This run uses the ASAP7 PDK with modified .lib files. The gates' delay, capacitance and power values were changed, so the results differ from those of the original ASAP7. The other PDK files (.lef, .gds, wire RC) are unchanged.

--- src/rtl/ic_pkg.sv ---
// Shared definitions for the priority interrupt controller: FSM state
// encodings, register offsets and STATUS field layout.
package ic_pkg;

  // One-hot controller states.
  typedef enum logic [2:0] {
    ST_IDLE     = 3'b001,
    ST_ARB      = 3'b010,
    ST_WAIT_SVC = 3'b100
  } ic_state_e;

  // Width of the vector index presented to the processor.
  localparam int VEC_W = 5;

  // Register byte offsets. Addresses are zero-extended to 32 bits before decode.
  localparam logic [31:0] ADDR_PRIO_BASE    = 32'h00;
  localparam logic [31:0] ADDR_PRIO_LAST    = 32'h1F;
  localparam logic [31:0] ADDR_ENABLE_BASE  = 32'h20;
  localparam logic [31:0] ADDR_MODE_BASE    = 32'h24;
  localparam logic [31:0] ADDR_THRESH       = 32'h28;
  localparam logic [31:0] ADDR_STATUS       = 32'h29;
  localparam logic [31:0] ADDR_PENDING_BASE = 32'h2C;

  // STATUS layout: {valid, 2'b00, vector[4:0]}.
  localparam int STATUS_VALID_BIT = 7;
  localparam int STATUS_VEC_LSB   = 0;

  // Pick one byte lane out of a 32-bit line-indexed register image.
  function automatic logic [7:0] byte_lane(input logic [31:0] word, input logic [1:0] lane);
    logic [7:0] b;
    case (lane)
      2'd0:    b = word[7:0];
      2'd1:    b = word[15:8];
      2'd2:    b = word[23:16];
      default: b = word[31:24];
    endcase
    return b;
  endfunction

  // Assemble the STATUS byte from the presented vector state.
  function automatic logic [7:0] status_byte(input logic valid, input logic [VEC_W-1:0] vec);
    logic [7:0] s;
    s = '0;
    s[STATUS_VALID_BIT] = valid;
    s[STATUS_VEC_LSB +: VEC_W] = vec;
    return s;
  endfunction

endpackage

--- src/rtl/ic_prio_arbiter.sv ---
// Combinational winner select: highest PRIO among eligible lines, ties
// resolved towards the lowest line index.
module ic_prio_arbiter
  import ic_pkg::*;
#(
  parameter int NUM_INTR = 16,
  parameter int PRIO_W   = 4
) (
  input  logic [NUM_INTR-1:0]        eligible_i,
  input  logic [NUM_INTR*PRIO_W-1:0] prio_i,
  output logic                       any_o,
  output logic [VEC_W-1:0]           idx_o
);

  logic              any_w;
  logic [VEC_W-1:0]  idx_w;
  logic [PRIO_W-1:0] best_w;

  // Scan from index 0 upward; only a strictly larger PRIO displaces the
  // current best, which is what makes the lowest index win a tie.
  always_comb begin
    any_w  = 1'b0;
    idx_w  = '0;
    best_w = '0;
    for (int k = 0; k < NUM_INTR; k++) begin
      if (eligible_i[k] && (!any_w || (prio_i[k*PRIO_W +: PRIO_W] > best_w))) begin
        any_w  = 1'b1;
        idx_w  = VEC_W'(k);
        best_w = prio_i[k*PRIO_W +: PRIO_W];
      end
    end
  end

  assign any_o = any_w;
  assign idx_o = idx_w;

endmodule

--- src/rtl/ic_prio_ctrl.sv ---
// Priority interrupt controller: register file behind a two-cycle bus
// handshake, level/edge pending tracking, and a three-state vector FSM.
module ic_prio_ctrl
  import ic_pkg::*;
#(
  parameter int NUM_INTR = 16,
  parameter int PRIO_W   = 4,
  parameter int ADDR_W   = 8,
  parameter int DATA_W   = 8
) (
  input  logic                pclk_i,
  input  logic                prst_n_i,
  input  logic [ADDR_W-1:0]   paddr_i,
  input  logic [DATA_W-1:0]   pwdata_i,
  input  logic                pwrite_i,
  input  logic                penable_i,
  output logic [DATA_W-1:0]   prdata_o,
  output logic                pready_o,
  output logic                perror_o,
  output logic                intr_valid_o,
  output logic [VEC_W-1:0]    intr_to_service_o,
  input  logic                intr_serviced_i,
  input  logic [NUM_INTR-1:0] intr_active_i
);

  // Configuration registers
  logic [NUM_INTR*PRIO_W-1:0] prio_q, prio_d;
  logic [NUM_INTR-1:0]        enable_q, enable_d;
  logic [NUM_INTR-1:0]        mode_q, mode_d;
  logic [PRIO_W-1:0]          thresh_q, thresh_d;

  // Pending tracking
  logic [NUM_INTR-1:0] line_q, line_d;
  logic [NUM_INTR-1:0] edge_pend_q, edge_pend_d;
  logic [NUM_INTR-1:0] rise;
  logic [NUM_INTR-1:0] svc_clr;
  logic [NUM_INTR-1:0] pending;
  logic [NUM_INTR-1:0] eligible;

  // FSM
  ic_state_e        state_q, state_d;
  logic [VEC_W-1:0] vec_q, vec_d;
  logic             win_any;
  logic [VEC_W-1:0] win_idx;

  // Bus
  logic              pready_q, pready_d;
  logic              perror_q, perror_d;
  logic [DATA_W-1:0] prdata_q, prdata_d;
  logic              access;
  logic              dec_err;
  logic [DATA_W-1:0] rd_data;
  logic [31:0]       addr_ext;
  logic [31:0]       enable_ext;
  logic [31:0]       mode_ext;
  logic [31:0]       pending_ext;

  // ---------------------------------------------------------------------
  // Pending and eligibility
  // ---------------------------------------------------------------------

  // Level lines follow the live input; edge lines use the sticky flag.
  // A line counts as eligible only when enabled and strictly above THRESH.
  for (genvar gi = 0; gi < NUM_INTR; gi++) begin : g_line
    assign rise[gi]     = intr_active_i[gi] & ~line_q[gi];
    assign svc_clr[gi]  = (state_q == ST_WAIT_SVC) & intr_serviced_i & (vec_q == VEC_W'(gi));
    assign pending[gi]  = mode_q[gi] ? edge_pend_q[gi] : intr_active_i[gi];
    assign eligible[gi] = pending[gi] & enable_q[gi] &
                          (prio_q[gi*PRIO_W +: PRIO_W] > thresh_q);
  end

  // Edge flags: a fresh rising edge wins over a service clear in the same cycle.
  always_comb begin
    line_d      = intr_active_i;
    edge_pend_d = ((edge_pend_q & ~svc_clr) | rise) & mode_q;
  end

  // Register the sampled lines and the edge-pending flags.
  always_ff @(posedge pclk_i or negedge prst_n_i) begin
    if (!prst_n_i) begin
      line_q      <= '0;
      edge_pend_q <= '0;
    end else begin
      line_q      <= line_d;
      edge_pend_q <= edge_pend_d;
    end
  end

  ic_prio_arbiter #(
    .NUM_INTR (NUM_INTR),
    .PRIO_W   (PRIO_W)
  ) u_arbiter (
    .eligible_i (eligible),
    .prio_i     (prio_q),
    .any_o      (win_any),
    .idx_o      (win_idx)
  );

  // ---------------------------------------------------------------------
  // Vector FSM
  // ---------------------------------------------------------------------

  // Next state: the winner is captured in ARB and frozen through WAIT_SVC
  // so later line drops or register rewrites cannot disturb the vector.
  always_comb begin
    state_d = state_q;
    vec_d   = vec_q;
    unique case (state_q)
      ST_IDLE: begin
        if (win_any) state_d = ST_ARB;
      end
      ST_ARB: begin
        if (win_any) begin
          vec_d   = win_idx;
          state_d = ST_WAIT_SVC;
        end else begin
          state_d = ST_IDLE;
        end
      end
      ST_WAIT_SVC: begin
        if (intr_serviced_i) state_d = ST_IDLE;
      end
      default: state_d = ST_IDLE;
    endcase
  end

  // State and captured vector registers.
  always_ff @(posedge pclk_i or negedge prst_n_i) begin
    if (!prst_n_i) begin
      state_q <= ST_IDLE;
      vec_q   <= '0;
    end else begin
      state_q <= state_d;
      vec_q   <= vec_d;
    end
  end

  assign intr_valid_o      = (state_q == ST_WAIT_SVC);
  assign intr_to_service_o = intr_valid_o ? vec_q : '0;

  // ---------------------------------------------------------------------
  // Register access
  // ---------------------------------------------------------------------

  // An access is taken only when the previous one is not still completing,
  // so a held penable_i cannot be counted twice.
  assign access = penable_i & ~pready_q;

  // Zero-extended images so every byte-sliced register reads 0 beyond NUM_INTR.
  always_comb begin
    addr_ext    = '0;
    enable_ext  = '0;
    mode_ext    = '0;
    pending_ext = '0;
    addr_ext[ADDR_W-1:0]      = paddr_i;
    enable_ext[NUM_INTR-1:0]  = enable_q;
    mode_ext[NUM_INTR-1:0]    = mode_q;
    pending_ext[NUM_INTR-1:0] = pending;
  end

  // Address decode: read data and error flag for the current request.
  always_comb begin
    dec_err = 1'b0;
    rd_data = '0;
    if (addr_ext <= ADDR_PRIO_LAST) begin
      if (addr_ext < 32'(NUM_INTR)) begin
        for (int k = 0; k < NUM_INTR; k++) begin
          if (addr_ext == ADDR_PRIO_BASE + 32'(k)) rd_data[PRIO_W-1:0] = prio_q[k*PRIO_W +: PRIO_W];
        end
      end else begin
        dec_err = 1'b1;
      end
    end else if (addr_ext[31:2] == ADDR_ENABLE_BASE[31:2]) begin
      rd_data = byte_lane(enable_ext, addr_ext[1:0]);
    end else if (addr_ext[31:2] == ADDR_MODE_BASE[31:2]) begin
      rd_data = byte_lane(mode_ext, addr_ext[1:0]);
    end else if (addr_ext == ADDR_THRESH) begin
      rd_data[PRIO_W-1:0] = thresh_q;
    end else if (addr_ext == ADDR_STATUS) begin
      if (pwrite_i) dec_err = 1'b1;
      else          rd_data = status_byte(intr_valid_o, intr_to_service_o);
    end else if (addr_ext[31:2] == ADDR_PENDING_BASE[31:2]) begin
      if (pwrite_i) dec_err = 1'b1;
      else          rd_data = byte_lane(pending_ext, addr_ext[1:0]);
    end else begin
      dec_err = 1'b1;
    end
  end

  // Register writes commit on the accepting edge; errored accesses change nothing.
  always_comb begin
    prio_d   = prio_q;
    enable_d = enable_q;
    mode_d   = mode_q;
    thresh_d = thresh_q;
    if (access && pwrite_i && !dec_err) begin
      for (int k = 0; k < NUM_INTR; k++) begin
        if (addr_ext == ADDR_PRIO_BASE + 32'(k)) prio_d[k*PRIO_W +: PRIO_W] = pwdata_i[PRIO_W-1:0];
        if (addr_ext == ADDR_ENABLE_BASE + 32'(k / 8)) enable_d[k] = pwdata_i[k % 8];
        if (addr_ext == ADDR_MODE_BASE + 32'(k / 8))   mode_d[k]   = pwdata_i[k % 8];
      end
      if (addr_ext == ADDR_THRESH) thresh_d = pwdata_i[PRIO_W-1:0];
    end
  end

  // Configuration register storage.
  always_ff @(posedge pclk_i or negedge prst_n_i) begin
    if (!prst_n_i) begin
      prio_q   <= '0;
      enable_q <= '1;
      mode_q   <= '0;
      thresh_q <= '0;
    end else begin
      prio_q   <= prio_d;
      enable_q <= enable_d;
      mode_q   <= mode_d;
      thresh_q <= thresh_d;
    end
  end

  // Completion response: one-cycle pready, data zeroed on error or idle.
  always_comb begin
    pready_d = access;
    perror_d = access & dec_err;
    prdata_d = (access && !dec_err && !pwrite_i) ? rd_data : '0;
  end

  // Bus response registers.
  always_ff @(posedge pclk_i or negedge prst_n_i) begin
    if (!prst_n_i) begin
      pready_q <= 1'b0;
      perror_q <= 1'b0;
      prdata_q <= '0;
    end else begin
      pready_q <= pready_d;
      perror_q <= perror_d;
      prdata_q <= prdata_d;
    end
  end

  assign pready_o = pready_q;
  assign perror_o = perror_q;
  assign prdata_o = prdata_q;

endmodule

--- config.mk ---
export PLATFORM = asap7
export DESIGN_NAME = ic_prio_ctrl
export DESIGN_NICKNAME = d
export VERILOG_FILES = /design/src/rtl/ic_pkg.sv /design/src/rtl/ic_prio_arbiter.sv /design/src/rtl/ic_prio_ctrl.sv
export SDC_FILE = /design/constraint.sdc
export NUM_CORES = 1
export LEC_CHECK = 0
export BC_NLDM_LIB_FILES = /design/modified/asap7sc7p5t_AO_RVT_FF_nldm_211120.lib /design/modified/asap7sc7p5t_INVBUF_RVT_FF_nldm_220122.lib /design/modified/asap7sc7p5t_OA_RVT_FF_nldm_211120.lib /design/modified/asap7sc7p5t_SIMPLE_RVT_FF_nldm_211120.lib /design/modified/asap7sc7p5t_SEQ_RVT_FF_nldm_220123.lib
export BUFFER_PORTS_ARGS = -buffer_cell BUFx4_ASAP7_75t_R
export CAP_MARGIN = 15
export CORE_ASPECT_RATIO = 0.8
export CORE_MARGIN = 2
export CORE_UTILIZATION = 55
export CORNER = BC
export CTS_CLUSTER_DIAMETER = 20
export DETAILED_ROUTE_END_ITERATION = 10
export PLACE_DENSITY = 0.73
export RECOVER_POWER = 100
export SLEW_MARGIN = 5
export SYNTH_ARGS = -nofsm -noshare
export SYNTH_HDL_FRONTEND = slang
export SYNTH_HIERARCHICAL = 1
export SYNTH_MINIMUM_KEEP_SIZE = 0
export SYNTH_SLANG_ARGS = --single-unit
--- constraint.sdc ---
# times in ps, capacitances in fF
create_clock -name pclk_i -period 2000 [get_ports pclk_i]
set_input_delay 0 -clock pclk_i [delete_from_list [all_inputs] [get_ports pclk_i]]
set_output_delay 0 -clock pclk_i [all_outputs]
set_load 5 [all_outputs]
--- asap7_excerpts/config.mk ---
# Some lines of asap7/config.mk
# The design's config.mk overrides what is set with ?=.
export DONT_USE_CELLS          = *x1p*_ASAP7* *xp*_ASAP7*
export DONT_USE_CELLS          += SDF* ICG*
export IO_PLACER_H             ?= M4
export IO_PLACER_V             ?= M5
export MIN_ROUTING_LAYER       ?= M2
export MIN_CLK_ROUTING_LAYER   ?= M4
export MAX_ROUTING_LAYER       ?= M7
--- asap7_excerpts/tech.lef ---
# Some lines of asap7/lef/asap7_tech_1x_201209.lef
LAYER M1
  TYPE ROUTING ;
  DIRECTION VERTICAL ;
  PITCH 0.036 ;
  WIDTH 0.018 ;
END M1
LAYER M2
  TYPE ROUTING ;
  DIRECTION HORIZONTAL ;
  WIDTH 0.018 ;
  PITCH 0.045 0.036 ;
END M2
LAYER M3
  TYPE ROUTING ;
  DIRECTION VERTICAL ;
  PITCH 0.036 ;
  WIDTH 0.018 ;
END M3
LAYER M4
  TYPE ROUTING ;
  DIRECTION HORIZONTAL ;
  PITCH 0.048 ;
  WIDTH 0.024 ;
END M4
LAYER M5
  TYPE ROUTING ;
  DIRECTION VERTICAL ;
  PITCH 0.048 ;
  WIDTH 0.024 ;
END M5
LAYER M6
  TYPE ROUTING ;
  DIRECTION HORIZONTAL ;
  PITCH 0.064 ;
  WIDTH 0.032 ;
END M6
LAYER M7
  TYPE ROUTING ;
  DIRECTION VERTICAL ;
  PITCH 0.064 ;
  WIDTH 0.032 ;
  TYPE ROUTING ;
  DIRECTION VERTICAL ;
END M7
# Some lines of asap7/lef/asap7sc7p5t_28_R_1x_220121a.lef
SITE asap7sc7p5t
  CLASS CORE ;
  SIZE 0.054 BY 0.270 ;
END asap7sc7p5t
--- asap7_excerpts/setRC.tcl ---
# Some lines of asap7/setRC.tcl
# Resistance in kohm and capacitance in fF, per um of wire. Final timing uses extracted values instead.
set_layer_rc -layer M2 -resistance 4.62311E-02 -capacitance 1.84542E-01
set_layer_rc -layer M3 -resistance 3.63251E-02 -capacitance 1.53955E-01
set_layer_rc -layer M4 -resistance 2.03083E-02 -capacitance 1.89434E-01
set_layer_rc -layer M5 -resistance 1.93005E-02 -capacitance 1.71593E-01
set_layer_rc -layer M6 -resistance 1.18619E-02 -capacitance 1.76146E-01
set_layer_rc -layer M7 -resistance 1.25311E-02 -capacitance 1.47030E-01
set_wire_rc -signal -resistance 3.23151E-02 -capacitance 1.73323E-01
set_wire_rc -clock -resistance 5.13971E-02 -capacitance 1.44549E-01
--- asap7_excerpts/modified/cells.lib ---
/* Modified .lib (not the original ASAP7 values) */
/* Excerpt of the modified library that the flow read. It holds, for a selection of cell families,
   the type with the most total area after synthesis of the first run. Some cells of the worst setup
   path after layout of the first run are included. Delay tables are given for some arcs of that
   path, cut to the rows and columns near its slews and loads. Of an arc's conditions, only those
   that set its delay on the path are kept. The other tables are samples, cut to their first index
   points. Units and nominal conditions, the same in each file, are given once. Other cells,
   attributes and tables are omitted. */
/* /design/modified/asap7sc7p5t_AO_RVT_FF_nldm_211120.lib (modified) */
library (asap7sc7p5t_AO_RVT_FF_nldm_211120) {
  delay_model : table_lookup;
  capacitive_load_unit (1,ff);
  leakage_power_unit : "1pW";
  time_unit : "1ps";
  voltage_unit : "1V";
  input_threshold_pct_fall : 50;
  input_threshold_pct_rise : 50;
  nom_voltage : 0.77;
  output_threshold_pct_fall : 50;
  output_threshold_pct_rise : 50;
  slew_lower_threshold_pct_fall : 10;
  slew_lower_threshold_pct_rise : 10;
  slew_upper_threshold_pct_fall : 90;
  slew_upper_threshold_pct_rise : 90;
  lu_table_template (delay_template_7x7_x1) {
    variable_1 : input_net_transition;
    variable_2 : total_output_net_capacitance;
  }
  power_lut_template (power_template_7x7_x1) {
    variable_1 : input_transition_time;
    variable_2 : total_output_net_capacitance;
  }
  cell (AO21x1_ASAP7_75t_R) {
    area : 0.08748;
    leakage_power () {
      value : 79.5546;
    }
    pin (Y) {
      direction : output;
      function : "(A1 * A2) + (B)";
      timing () {
        related_pin : "A2";
        timing_sense : positive_unate;
        timing_type : combinational;
        cell_fall (delay_template_7x7_x1) {
          index_1 ("5, 10, 20, 40");
          index_2 ("0.72, 1.44, 2.88");
          values ( \
            "15.2782, 17.7309, 21.9958", \
            "16.8311, 19.2745, 23.5258", \
            "19.7647, 22.2424, 26.5299", \
            "23.9224, 26.4712, 30.802" \
          );
        }
      }
      internal_power () {
        related_pin : "B";
        when : "(!A1 * !A2)";
        rise_power (power_template_7x7_x1) {
          index_1 ("5, 10");
          index_2 ("0.72, 1.44");
          values ( \
            "0.171897, 0.179984", \
            "0.163643, 0.170298" \
          );
        }
      }
    }
    pin (A1) {
      direction : input;
      capacitance : 0.582808;
    }
    pin (A2) {
      direction : input;
      capacitance : 0.596123;
    }
    pin (B) {
      direction : input;
      capacitance : 0.596395;
    }
  }
}
/* /design/modified/asap7sc7p5t_INVBUF_RVT_FF_nldm_220122.lib (modified) */
library (asap7sc7p5t_INVBUF_RVT_FF_nldm_211120) {
  lu_table_template (delay_template_7x7_x1) {
    variable_1 : input_net_transition;
    variable_2 : total_output_net_capacitance;
  }
  cell (BUFx2_ASAP7_75t_R) {
    area : 0.0729;
    leakage_power () {
      value : 145.254;
    }
    pin (Y) {
      direction : output;
      function : "A";
      timing () {
        related_pin : "A";
        timing_sense : positive_unate;
        timing_type : combinational;
        cell_rise (delay_template_7x7_x1) {
          index_1 ("5, 10");
          index_2 ("1.44, 2.88, 5.76");
          values ( \
            "18.2229, 21.507, 27.3306", \
            "20.4125, 23.6883, 29.5154" \
          );
        }
      }
    }
    pin (A) {
      direction : input;
      capacitance : 0.41547;
    }
  }
  cell (INVx1_ASAP7_75t_R) {
    area : 0.04374;
    leakage_power () {
      value : 59.3615;
    }
    pin (Y) {
      direction : output;
      function : "!A";
      timing () {
        related_pin : "A";
        timing_sense : negative_unate;
        timing_type : combinational;
        cell_fall (delay_template_7x7_x1) {
          index_1 ("20, 40, 80");
          index_2 ("5.76, 11.52, 23.04");
          values ( \
            "18.9118, 30.6475, 54.3219", \
            "24.2524, 36.4071, 60.0499", \
            "31.7079, 47.2011, 71.3039" \
          );
        }
      }
    }
    pin (A) {
      direction : input;
      capacitance : 0.587996;
    }
  }
}
/* /design/modified/asap7sc7p5t_OA_RVT_FF_nldm_211120.lib (modified) */
library (asap7sc7p5t_OA_RVT_FF_nldm_211120) {
  lu_table_template (delay_template_7x7_x1) {
    variable_1 : input_net_transition;
    variable_2 : total_output_net_capacitance;
  }
  cell (OA21x2_ASAP7_75t_R) {
    area : 0.10206;
    leakage_power () {
      value : 140.888;
    }
    pin (Y) {
      direction : output;
      function : "(A1 * B) + (A2 * B)";
    }
    pin (A1) {
      direction : input;
      capacitance : 0.482318;
    }
    pin (A2) {
      direction : input;
      capacitance : 0.505822;
    }
    pin (B) {
      direction : input;
      capacitance : 0.49633;
    }
  }
  cell (OAI21x1_ASAP7_75t_R) {
    area : 0.11664;
    pin (Y) {
      direction : output;
      function : "(!A1 * !A2) + (!B)";
      timing () {
        related_pin : "B";
        timing_sense : negative_unate;
        timing_type : combinational;
        when : "(!A1 * A2)";
        cell_fall (delay_template_7x7_x1) {
          index_1 ("20, 40, 80");
          index_2 ("2.88, 5.76, 11.52");
          values ( \
            "17.0614, 23.7297, 36.5702", \
            "21.68, 30.0375, 43.4876", \
            "27.5635, 38.363, 55.8417" \
          );
        }
      }
    }
    pin (A1) {
      direction : input;
      capacitance : 0.966584;
    }
    pin (A2) {
      direction : input;
      capacitance : 0.841558;
    }
    pin (B) {
      direction : input;
      capacitance : 1.07553;
    }
  }
}
/* /design/modified/asap7sc7p5t_SIMPLE_RVT_FF_nldm_211120.lib (modified) */
library (asap7sc7p5t_SIMPLE_RVT_FF_nldm_250407) {
  lu_table_template (delay_template_7x7) {
    variable_1 : input_net_transition;
    variable_2 : total_output_net_capacitance;
  }
  power_lut_template (power_template_7x7) {
    variable_1 : input_transition_time;
    variable_2 : total_output_net_capacitance;
  }
  cell (AND2x2_ASAP7_75t_R) {
    area : 0.08748;
    cell_leakage_power : 107.84;
    leakage_power () {
      value : 107.84;
    }
    pin (Y) {
      direction : output;
      function : "(A * B)";
      timing () {
        related_pin : "B";
        timing_sense : positive_unate;
        timing_type : combinational;
        cell_fall (delay_template_7x7) {
          index_1 ("10, 20");
          index_2 ("1.44, 2.88");
          values ( \
            "16.0386, 18.3493", \
            "19.3327, 21.6276" \
          );
        }
      }
    }
    pin (A) {
      direction : input;
      capacitance : 0.537251;
    }
    pin (B) {
      direction : input;
      capacitance : 0.54816;
    }
  }
  cell (MAJx2_ASAP7_75t_R) {
    area : 0.13122;
    cell_leakage_power : 128.412;
    leakage_power () {
      value : 128.412;
    }
    pin (Y) {
      direction : output;
      function : "(A * B) + (A * C) + (B * C)";
      timing () {
        related_pin : "B";
        timing_sense : positive_unate;
        timing_type : combinational;
        when : "(A * !C)";
        cell_fall (delay_template_7x7) {
          index_1 ("80, 160");
          index_2 ("1.44, 2.88");
          values ( \
            "31.6707, 33.9457", \
            "40.7675, 43.2156" \
          );
        }
      }
    }
    pin (A) {
      direction : input;
      capacitance : 0.646887;
    }
    pin (B) {
      direction : input;
      capacitance : 1.22569;
    }
    pin (C) {
      direction : input;
      capacitance : 1.05552;
    }
  }
  cell (NAND2x1_ASAP7_75t_R) {
    area : 0.08748;
    cell_leakage_power : 81.7855;
    leakage_power () {
      value : 81.7855;
    }
    pin (Y) {
      direction : output;
      function : "(!A) + (!B)";
      timing () {
        related_pin : "A";
        timing_sense : negative_unate;
        timing_type : combinational;
        cell_rise (delay_template_7x7) {
          index_1 ("5, 10, 20");
          index_2 ("0.72, 1.44, 2.88");
          values ( \
            "8.22024, 10.3426, 14.4683", \
            "9.95762, 12.0927, 16.2464", \
            "13.032, 15.5724, 19.8898" \
          );
        }
      }
      internal_power () {
        related_pin : "B";
        rise_power (power_template_7x7) {
          index_1 ("5, 10, 20");
          index_2 ("0.72, 1.44, 2.88");
          values ( \
            "0.284891, 0.311478, 0.335805", \
            "0.259838, 0.282905, 0.309735", \
            "0.25098, 0.26478, 0.283293" \
          );
        }
      }
    }
    pin (A) {
      direction : input;
      capacitance : 1.02503;
    }
    pin (B) {
      direction : input;
      capacitance : 1.02652;
    }
  }
  cell (NOR2x1_ASAP7_75t_R) {
    area : 0.08748;
    cell_leakage_power : 71.103;
    leakage_power () {
      value : 71.103;
    }
    pin (Y) {
      direction : output;
      function : "(!A * !B)";
      timing () {
        related_pin : "A";
        timing_sense : negative_unate;
        timing_type : combinational;
        cell_rise (delay_template_7x7) {
          index_1 ("5, 10");
          index_2 ("0.72, 1.44");
          values ( \
            "7.61952, 9.74092", \
            "8.98815, 11.1773" \
          );
        }
      }
    }
    pin (A) {
      direction : input;
      capacitance : 1.03497;
    }
    pin (B) {
      direction : input;
      capacitance : 1.04898;
    }
  }
  cell (OR3x1_ASAP7_75t_R) {
    area : 0.08748;
    cell_leakage_power : 77.9032;
    leakage_power () {
      value : 77.9032;
    }
    pin (Y) {
      direction : output;
      function : "(A) + (B) + (C)";
    }
    pin (A) {
      direction : input;
      capacitance : 0.490271;
    }
    pin (B) {
      direction : input;
      capacitance : 0.45989;
    }
    pin (C) {
      direction : input;
      capacitance : 0.484701;
    }
  }
  cell (OR4x1_ASAP7_75t_R) {
    area : 0.10206;
    pin (Y) {
      direction : output;
      function : "(A) + (B) + (C) + (D)";
      timing () {
        related_pin : "B";
        timing_sense : positive_unate;
        timing_type : combinational;
        cell_rise (delay_template_7x7) {
          index_1 ("20, 40, 80");
          index_2 ("0.72, 1.44");
          values ( \
            "20.5505, 23.595", \
            "24.587, 27.6584", \
            "29.2848, 32.451" \
          );
        }
      }
    }
    pin (A) {
      direction : input;
      capacitance : 0.492698;
    }
    pin (B) {
      direction : input;
      capacitance : 0.460234;
    }
    pin (C) {
      direction : input;
      capacitance : 0.459251;
    }
    pin (D) {
      direction : input;
      capacitance : 0.472832;
    }
  }
  cell (TIEHIx1_ASAP7_75t_R) {
    area : 0.04374;
    cell_leakage_power : 1.72969;
    leakage_power () {
      value : 1.72969;
    }
    pin (H) {
      direction : output;
      function : "1";
    }
  }
}
/* /design/modified/asap7sc7p5t_SEQ_RVT_FF_nldm_220123.lib (modified) */
library (asap7sc7p5t_SEQ_RVT_FF_nldm_220123) {
  lu_table_template (delay_template_7x7) {
    variable_1 : input_net_transition;
    variable_2 : total_output_net_capacitance;
  }
  power_lut_template (passive_power_template_7x1) {
    variable_1 : input_transition_time;
  }
  cell (DFFASRHQNx1_ASAP7_75t_R) {
    area : 0.37908;
    leakage_power () {
      value : 261.219;
    }
    pin (QN) {
      direction : output;
      function : "IQN";
      timing () {
        related_pin : "CLK";
        timing_sense : non_unate;
        timing_type : rising_edge;
        cell_rise (delay_template_7x7) {
          index_1 ("10, 20, 40");
          index_2 ("2.88, 5.76, 11.52");
          values ( \
            "55.0084, 66.1358, 85.1108", \
            "58.1223, 69.2531, 88.221", \
            "62.6398, 73.7699, 92.73" \
          );
        }
      }
    }
    pin (CLK) {
      direction : input;
      capacitance : 0.372332;
      internal_power () {
        when : "(!D * !RESETN * !SETN * !QN)";
        rise_power (passive_power_template_7x1) {
          index_1 ("5, 10, 20");
          values ( \
            "0.41478, 0.408778, 0.402965" \
          );
        }
      }
    }
    pin (D) {
      direction : input;
      capacitance : 0.461337;
    }
    pin (RESETN) {
      direction : input;
      capacitance : 0.594153;
    }
    pin (SETN) {
      direction : input;
      capacitance : 0.8617;
    }
    ff (IQN,IQNN) {
      clear : "!SETN";
      clocked_on : "CLK";
      next_state : "!D";
      preset : "!RESETN";
    }
  }
}
Results with the modified .lib:
### Use of the excerpt's cells after synthesis of the first run

Instances and area
* DFFASRHQNx1: count 150, area 56.862 um^2
* NAND2x1: count 151, area 13.209 um^2
* AO21x1: count 137, area 11.985 um^2
* OA21x2: count 90, area 9.185 um^2
* INVx1: count 205, area 8.967 um^2
* NOR2x1: count 80, area 6.998 um^2
* MAJx2: count 51, area 6.692 um^2
* OR3x1: count 62, area 5.424 um^2
* BUFx2: count 73, area 5.322 um^2
* OR4x1: count 40, area 4.082 um^2
* OAI21x1: count 34, area 3.966 um^2
* AND2x2: count 45, area 3.937 um^2
* TIEHIx1: count 1, area 0.044 um^2
* types not in the excerpt (39): count 370, area 47.166 um^2
* total: count 1489, area 183.839 um^2

### Cell delays on the worst setup path of the routed design of the first run

With extracted wires. A load is pins plus wire; the timer also models wire resistance, so a delay can differ from the table's value at that load.

* path kind: register to register
* clock arrival at the launching flip-flop: 84.0 ps

Arcs
* DFFASRHQNx1: timing arc CLK->QN, transitions rise->rise, input wire delay 0.0 ps, slew at the input 16.5 ps, fanout 7, output load 8.71 fF, cell delay 77.5 ps, arrival at the output 161.5 ps
* INVx1: timing arc A->Y, transitions rise->fall, input wire delay 0.8 ps, slew at the input 72.3 ps, fanout 12, output load 18.02 fF, cell delay 55.6 ps, arrival at the output 218.0 ps
* MAJx2: timing arc B->Y, transitions fall->fall, input wire delay 7.4 ps, slew at the input 96.6 ps, fanout 1, output load 1.14 fF, cell delay 33.1 ps, arrival at the output 258.4 ps
* MAJx2: timing arc C->Y, transitions fall->fall, input wire delay 0.1 ps, slew at the input 8.4 ps, fanout 1, output load 0.58 fF, cell delay 15.9 ps, arrival at the output 274.4 ps
* OR3x1: timing arc C->Y, transitions fall->fall, input wire delay 0.0 ps, slew at the input 7.4 ps, fanout 1, output load 0.81 fF, cell delay 29.5 ps, arrival at the output 303.9 ps
* INVx1: timing arc A->Y, transitions fall->rise, input wire delay 0.1 ps, slew at the input 13.5 ps, fanout 11, output load 9.67 fF, cell delay 27.2 ps, arrival at the output 331.2 ps
* OAI21x1: timing arc B->Y, transitions rise->fall, input wire delay 1.8 ps, slew at the input 56.1 ps, fanout 4, output load 3.36 fF, cell delay 25.5 ps, arrival at the output 358.5 ps
* AND3x1: timing arc C->Y, transitions fall->fall, input wire delay 0.2 ps, slew at the input 32.9 ps, fanout 1, output load 0.57 fF, cell delay 18.7 ps, arrival at the output 377.3 ps
* OR3x2: timing arc A->Y, transitions fall->fall, input wire delay 0.0 ps, slew at the input 6.3 ps, fanout 4, output load 3.74 fF, cell delay 39.3 ps, arrival at the output 416.7 ps
* OA21x2: timing arc A2->Y, transitions fall->fall, input wire delay 0.3 ps, slew at the input 23.7 ps, fanout 1, output load 0.48 fF, cell delay 23.0 ps, arrival at the output 440.0 ps
* OR5x1: timing arc E->Y, transitions fall->fall, input wire delay 0.0 ps, slew at the input 6.7 ps, fanout 10, output load 7.47 fF, cell delay 76.0 ps, arrival at the output 516.0 ps
* AO221x1: timing arc B2->Y, transitions fall->fall, input wire delay 0.8 ps, slew at the input 67.2 ps, fanout 1, output load 0.83 fF, cell delay 38.0 ps, arrival at the output 554.8 ps
* (+32 left out)
* AND2x2: timing arc B->Y, transitions fall->fall, input wire delay 0.1 ps, slew at the input 19.3 ps, fanout 2, output load 1.35 fF, cell delay 18.9 ps, arrival at the output 1699.8 ps
* AO222x2: timing arc B1->Y, transitions fall->fall, input wire delay 0.1 ps, slew at the input 7.3 ps, fanout 5, output load 3.34 fF, cell delay 38.2 ps, arrival at the output 1738.1 ps
* OAI21x1: timing arc A1->Y, transitions fall->rise, input wire delay 0.2 ps, slew at the input 18.6 ps, fanout 10, output load 9.55 fF, cell delay 38.0 ps, arrival at the output 1776.2 ps
* AOI211x1: timing arc A2->Y, transitions rise->fall, input wire delay 1.3 ps, slew at the input 70.8 ps, fanout 4, output load 3.46 fF, cell delay 45.8 ps, arrival at the output 1823.3 ps
* OR2x2: timing arc B->Y, transitions fall->fall, input wire delay 0.3 ps, slew at the input 58.5 ps, fanout 1, output load 1.14 fF, cell delay 40.0 ps, arrival at the output 1863.6 ps
* AO31x2: timing arc A3->Y, transitions fall->fall, input wire delay 0.1 ps, slew at the input 12.6 ps, fanout 4, output load 4.24 fF, cell delay 23.4 ps, arrival at the output 1887.1 ps
* AO21x1: timing arc A2->Y, transitions fall->fall, input wire delay 0.1 ps, slew at the input 16.1 ps, fanout 1, output load 0.53 fF, cell delay 18.0 ps, arrival at the output 1905.2 ps
* AO33x2: timing arc A3->Y, transitions fall->fall, input wire delay 0.0 ps, slew at the input 7.9 ps, fanout 1, output load 1.08 fF, cell delay 34.4 ps, arrival at the output 1939.6 ps
* AO31x2: timing arc B->Y, transitions fall->fall, input wire delay 0.1 ps, slew at the input 11.4 ps, fanout 1, output load 1.29 fF, cell delay 18.3 ps, arrival at the output 1958.0 ps
* AOI21x1: timing arc A1->Y, transitions fall->rise, input wire delay 0.1 ps, slew at the input 7.7 ps, fanout 4, output load 2.40 fF, cell delay 13.7 ps, arrival at the output 1971.7 ps
* OR4x1: timing arc B->Y, transitions rise->rise, input wire delay 0.1 ps, slew at the input 22.1 ps, fanout 1, output load 0.69 fF, cell delay 20.8 ps, arrival at the output 1992.7 ps
* AO21x1: timing arc A1->Y, transitions rise->rise, input wire delay 0.1 ps, slew at the input 10.6 ps, fanout 1, output load 0.54 fF, cell delay 14.3 ps, arrival at the output 2007.1 ps

* data arrival time: 2007.1 ps
* required time: 2068.6 ps
* setup slack: 61.5 ps

Results with the modified .lib:
==> results of run 1 <==
-- synthesized netlist by cell type (42+ instances only) --
cell type    number
AO21x1          137
BUFx2            73
DFFASRHQNx1     150
INVx1           205
OA21x2           90
NOR2x1           80
OR3x1            62
MAJx2            51
AND2x2           45
OA211x2          42
AOI21x1          45
AND3x1           43
NAND2x1         151
-- logic make-up after synthesis --
| group | synth area share |
|---|---|
| AO/OA/AOI/OAI | 0.295 |
| adder cells (fa/ha/maj) | 0.0364 |
| buffers and inverters | 0.0918 |
| flip-flops | 0.309 |
| other | 0.000476 |
| AND/OR/NAND/NOR | 0.267 |
-- layer usage --
metal  up-vias  GRT usage  share of wire
M7           -          0              0
M4         153     0.0440           0.16
M5          12     0.0229          0.029
M2        8502      0.282           0.33
M3        1551      0.229           0.47
M1        5633          -              -
M6           0          0         0.0026
-- registers in the layout, indices dropped and copies added, names as in the netlist --
| name | flops |
|---|---|
| edge_pend_q | 16 |
| state_q | 3 |
| pready_o | 1 |
| mode_q | 16 |
| prdata_o | 8 |
| vec_q | 5 |
| line_q | 16 |
| enable_q | 16 |
| prio_q | 64 |
| thresh_q | 4 |
| perror_o | 1 |
-- worst reg2reg max path: cells and delay by family (launching register included) --
family	cells	stage delay, ps
flops	1	78
buf+inv	2	84
compound gates	29	857
simple gates	22	848
fa+ha+maj	2	56
-- per-stage QoR --
step / util / setup WS (ps) / hold WS [ps]
finish: 0.640 / 61.5 / 6.12
global route: 0.640 / 17.7 / 2.72
CTS: 0.642 / 103 / 0.587
detailed placement: 0.591 / 108 / 13.6
global placement: 0.590 / 140 / 13.3
floorplan: - / 232 / -29.7
-- power groups by stage --
| stage | Clock (µW) | Sequential, µW | Combinational [µW] |
|---|---|---|---|
| 5_1_grt | 115 | 121 | 198 |
| 6_report | 111 | 121 | 191 |
| 3_5_place_dp | 0 | 124 | 182 |
| 3_3_place_gp | 0 | 124 | 180 |
| 2_1_floorplan | 0 | 120 | 167 |
| 4_1_cts | 112 | 121 | 189 |
-- layout make-up --
cell class              instances  share of cell area
repair buffers                212              0.0817
flip-flops and latches        150               0.274
well taps                     118              0.0166
clock buffers                  18              0.0168
inverters                     205              0.0432
clock inverters                14             0.00779
multi-input cells            1037               0.528
tie cells                     151              0.0318
-- path summary, 6_finish.rpt --
check,startpoint,to,slack (ps),depth (start not counted)
min in group asynchronous,prst_n_i,enable_q[5],30,6
max,thresh_q[2],vec_q[3],61,55
min reg2reg,state_q[1],state_q[0],48,1
max in group asynchronous,prst_n_i,enable_q[7],1834,6
min,paddr_i[3],prdata_o[5],6,5
max reg2reg,thresh_q[2],vec_q[3],61,55
-- timing repair --
item                                    in CTS  in global routing
hold endpoints to repair                   228                  0
hold buffers                               156                  0
endpoints found under the setup margin       0                  0
==> impl_metrics.tcl, run 1 <==
set metrics [dict create \
    outcome "finished, final reports clean" \
    cp_num_buf_inv 2 \
    finalPower_uw 423 \
    drc 0 \
    antenna_left 0 \
    synth_top_cell_area_share 0.309 \
    leakage_uw 0.163 \
    tns_ps 0 \
    h-tree-depth 4 \
    yosysWarnings 33 \
    clockBufferDepth 2 \
    fin_crit_ps 1939 \
    final_cell_mix "205 x INVx1, 159 x BUFx2, 152 x NAND2x1" \
    drtIter0Drc 540 \
    dpl-instance-area_um2 192 \
    postCtsSetupBuffers 0 \
    synth.avg_cell_area_um2 0.123 \
    wl_m3_um 2350 \
    required_ps 2069 \
    portBuffers 52 \
    sw_frac_of_total 0.330 \
    initial_utilization 0.567 \
    die_area_um2 497 \
    cts.sink_count 150 \
    gr-usage-all-layers 0.118 \
    n_antenna_cell 0 \
    p_sw_uw 140 \
    clock_skew_ps 5.44 \
    max_stage_delay_ps 78 \
    synth_area_um2 184 \
    grt_pass1_wl_um 7460 \
    startpoint_type "flip-flop" \
    num_vias 15851 \
    p_int_uw 283 \
    cts.clk_slew.worst_paths_ps 16 \
    routedWlPerCell_um 2.62 \
    grt_start_max_net_pins 71 \
    crit_slowest_cell "DFFASRHQNx1" \
    globalplace.congestion 0.628 \
    placedCellCount 1717 \
    power.share.sequential 0.286 \
    setup_viol 0 \
    rsz0062_at_grt "no" \
    slew_violations 0 \
    cts_inserted_buffers 17 \
    vias_per_cell 8.32 \
    power_frac_clock 0.263 \
    slew_headroom 0.0367 \
    max_freq_ghz 0.516 \
    wl_m4_um 819 \
    synth_area_leaders "DFFASRHQNx1 31%, NAND2x1 7.2%, AO21x1 6.5%" \
    fp.dieW_um 24.4 \
    wl_m2_um 1670 \
    powerDensity_nw_per_um2 2040 \
    rows 59 \
    finalHoldViolations 0 \
    clock_latency_ps 86 \
    p_comb_frac 0.451 \
    min_path_type "in -> reg" \
    crit_top_cell "AO21x1" \
    cts_tree "done" \
    ys_seq_area_frac 0.309 \
    regArea_um2 56.9 \
    synth_flop_cell "DFFASRHQNx1" \
    area_delta_synth_final_pct 13.0 \
    io_pins 53 \
    cp_top_family "compound AO/OA/AOI/OAI gates" \
    path_class "reg -> reg" \
    cts-root-buf "BUFx4" \
    final_cells 1905 \
    synth_async_sr_flop_share 1.00 \
    critPathMaxFanout 19 \
    n_fill_cell 1653 \
    yosys_register_bits 150 \
    firstDrtPassIters 4 \
    arrival_ps 2007 \
    core_um2 324 \
    synth_cells 1489 \
    fin_crit_sh 0.969 \
    multi_input_comb_area_um2 110 \
    yosys.area.top_type "DFFASRHQNx1" \
    nets 1811 \
    grt_pass1_vias 13516 \
    routed_wl_um 5000 \
    synth_cell_types 52 \
    tightestPinTransition_ps 308 \
    end_kind "flip-flop" \
    die_height_um 20.4 \
    dpl.hpwl_um 3600 \
    fin_area_um2 208 \
    layout-drive-gt1-share 0.320 \
    grt-ovfl-total 0 \
    final_common_cell "INVx1" \
    vdd_drop_max_v 0.00156 \
    drv_cap 0 \
]
(Power assumes the default switching activity.)
==> run 2: changes to the inputs <==
- BUFFER_PORTS_ARGS: -buffer_cell BUFx4_ASAP7_75t_R -> not set
- DONT_BUFFER_PORTS: not set -> 1
- PLACE_DENSITY: 0.73 -> 0.72
- SLEW_MARGIN: 5 -> 20
Results with the modified .lib:
==> impl_metrics.tcl, run 2 (synthesis results as in run 1) <==
set metrics [dict create \
    drtIter0Drc 415 \
    wl_m2_um 1670 \
    path_class "reg -> reg" \
    tightestPinTransition_ps 555 \
    crit_slowest_cell "DFFASRHQNx1" \
    routed_wl_um 5140 \
    grt_pass1_wl_um 7680 \
    firstDrtPassIters 5 \
    clock_skew_ps 5.58 \
    leakage_uw 0.163 \
    power_frac_clock 0.272 \
    grt_start_max_net_pins 138 \
    cts.sink_count 150 \
    portBuffers 0 \
    gr-usage-all-layers 0.122 \
    startpoint_type "flip-flop" \
    cts_inserted_buffers 17 \
    layout-drive-gt1-share 0.326 \
    p_comb_frac 0.443 \
    wl_m3_um 2420 \
    cts.clk_slew.worst_paths_ps 17 \
    sw_frac_of_total 0.324 \
    die_height_um 20.4 \
    p_sw_uw 139 \
    placedCellCount 1664 \
    globalplace.congestion 0.633 \
    r2r-start "thresh_q[2]" \
    antenna_left 0 \
    largest_reg_flops 64 \
    vdd_drop_max_v 0.00163 \
    clockBufferDepth 2 \
    hold_end "prio_q[10]" \
    dpl.hpwl_um 3560 \
    grt-ovfl-total 0 \
    cts-root-buf "BUFx4" \
    critPathMaxFanout 19 \
    final_cells 1922 \
    arrival_ps 1992 \
    outcome "finished, violations left" \
    slew_violations 138 \
    fp.dieW_um 24.4 \
    rsz0062_at_grt "no" \
    rows 59 \
    max_stage_delay_ps 78 \
    wl_m4_um 853 \
    end_kind "flip-flop" \
    nets 1829 \
    fin_crit_sh 0.962 \
    grt_pass1_vias 13815 \
    r2r_slack_ps 76 \
    final_common_cell "BUFx2" \
    slew_headroom -0.734 \
    required_ps 2068 \
    p_int_uw 289 \
    io_pins 53 \
    power.share.sequential 0.285 \
    finalHoldViolations 0 \
    h-tree-depth 4 \
    routedWlPerCell_um 2.67 \
    place_ws_ps 111 \
    hold_start "pwdata_i[2]" \
    cts_tree "done" \
    num_vias 16135 \
    regMostFlops "prio_q" \
    hold_depth 6 \
    drv_cap 1 \
    area_delta_synth_final_pct 13.1 \
    tns_ps 0 \
    vias_per_cell 8.39 \
    powerDensity_nw_per_um2 2060 \
    setup_viol 0 \
    final_cell_mix "227 x BUFx2, 205 x INVx1, 152 x NAND2x1" \
    fin_crit_ps 1924 \
    r2r-end "vec_q[3]" \
    rr_worst_depth 55 \
    n_fill_cell 1601 \
    n_antenna_cell 0 \
    max_freq_ghz 0.520 \
    min_path_type "in -> reg" \
    core_um2 324 \
    die_area_um2 497 \
    failed_checks "max-capacitance violations, max-slew violations" \
    post-route-worst-setup-slack_ps 76.1 \
    drc 0 \
    initial_utilization 0.567 \
    clock_latency_ps 85 \
]
==> run 2: cell count changes in the layout (fill, tap and decap cells not counted), sizes merged <==
| cell | previous run | this run |
|---|---|---|
| INV | 218 | 215 |
| BUF | 230 | 250 |
==> run 2: metal layers <==
metal  vias to the layer above  GRT usage  part of all wire
M4                         145     0.0466              0.17
M3                        1691      0.240              0.47
M7                           -          0                 0
M1                        5668          -                 -
M2                        8624      0.281              0.32
M6                           0          0            0.0016
M5                           7     0.0293             0.036
==> run 2: power groups by stage <==
stage | clock network, µW | registers, µW | logic (µW)
after global routing | 120 | 122 | 198
after CTS | 116 | 121 | 188
after floorplan | 0 | 120 | 167
final | 117 | 122 | 189
after global placement | 0 | 124 | 172
after detailed placement | 0 | 123 | 173
==> run 2: final cells by class <==
type	count	area, µm²	area share
clock buffers	20	3.92	0.0189
clock inverters	11	1.31	0.00631
inverters	205	8.97	0.0431
multi-input cells	1037	110	0.529
flip-flops and latches	150	56.9	0.274
well taps	118	3.44	0.0166
tie cells	151	6.60	0.0318
repair buffers	230	16.8	0.0810
==> run 2: stage by stage <==
stage	power [µW]	utilization	instance area (µm²)	hold WS (ps)
after floorplan	287	-	190	-29.7
after global placement	295	0.574	186	-12.1
after detailed placement	296	0.575	186	-12.3
after CTS	425	0.642	208	0.407
after global routing	440	0.641	208	0.782
final	428	0.641	208	3.35
==> run 2: how the worst max path moves through the flow <==
stage,startpoint,endpoint,slack [ps]
after floorplan,thresh_q[1],vec_q[2],232
after global placement,thresh_q[2],vec_q[2],140
after detailed placement,thresh_q[2],vec_q[3],111
after CTS,thresh_q[2],vec_q[3],106
after global routing,thresh_q[2],vec_q[3],14
final,thresh_q[2],vec_q[3],76
==> run 2: critical path: cells and delay by family, from the launching register on <==
| family | cells | cell delay (ps) |
|---|---|---|
| AO/OA/AOI/OAI | 29 | 840 |
| AND/OR/NAND/NOR | 22 | 834 |
| buffers and inverters | 2 | 83 |
| flip-flops | 1 | 78 |
| adder cells (fa/ha/maj) | 2 | 49 |
==> run 2: what timing repair did <==
item,4_1_cts,5_1_grt
endpoints found under the hold margin,298,1
hold buffers,226,1
setup buffers,0,0
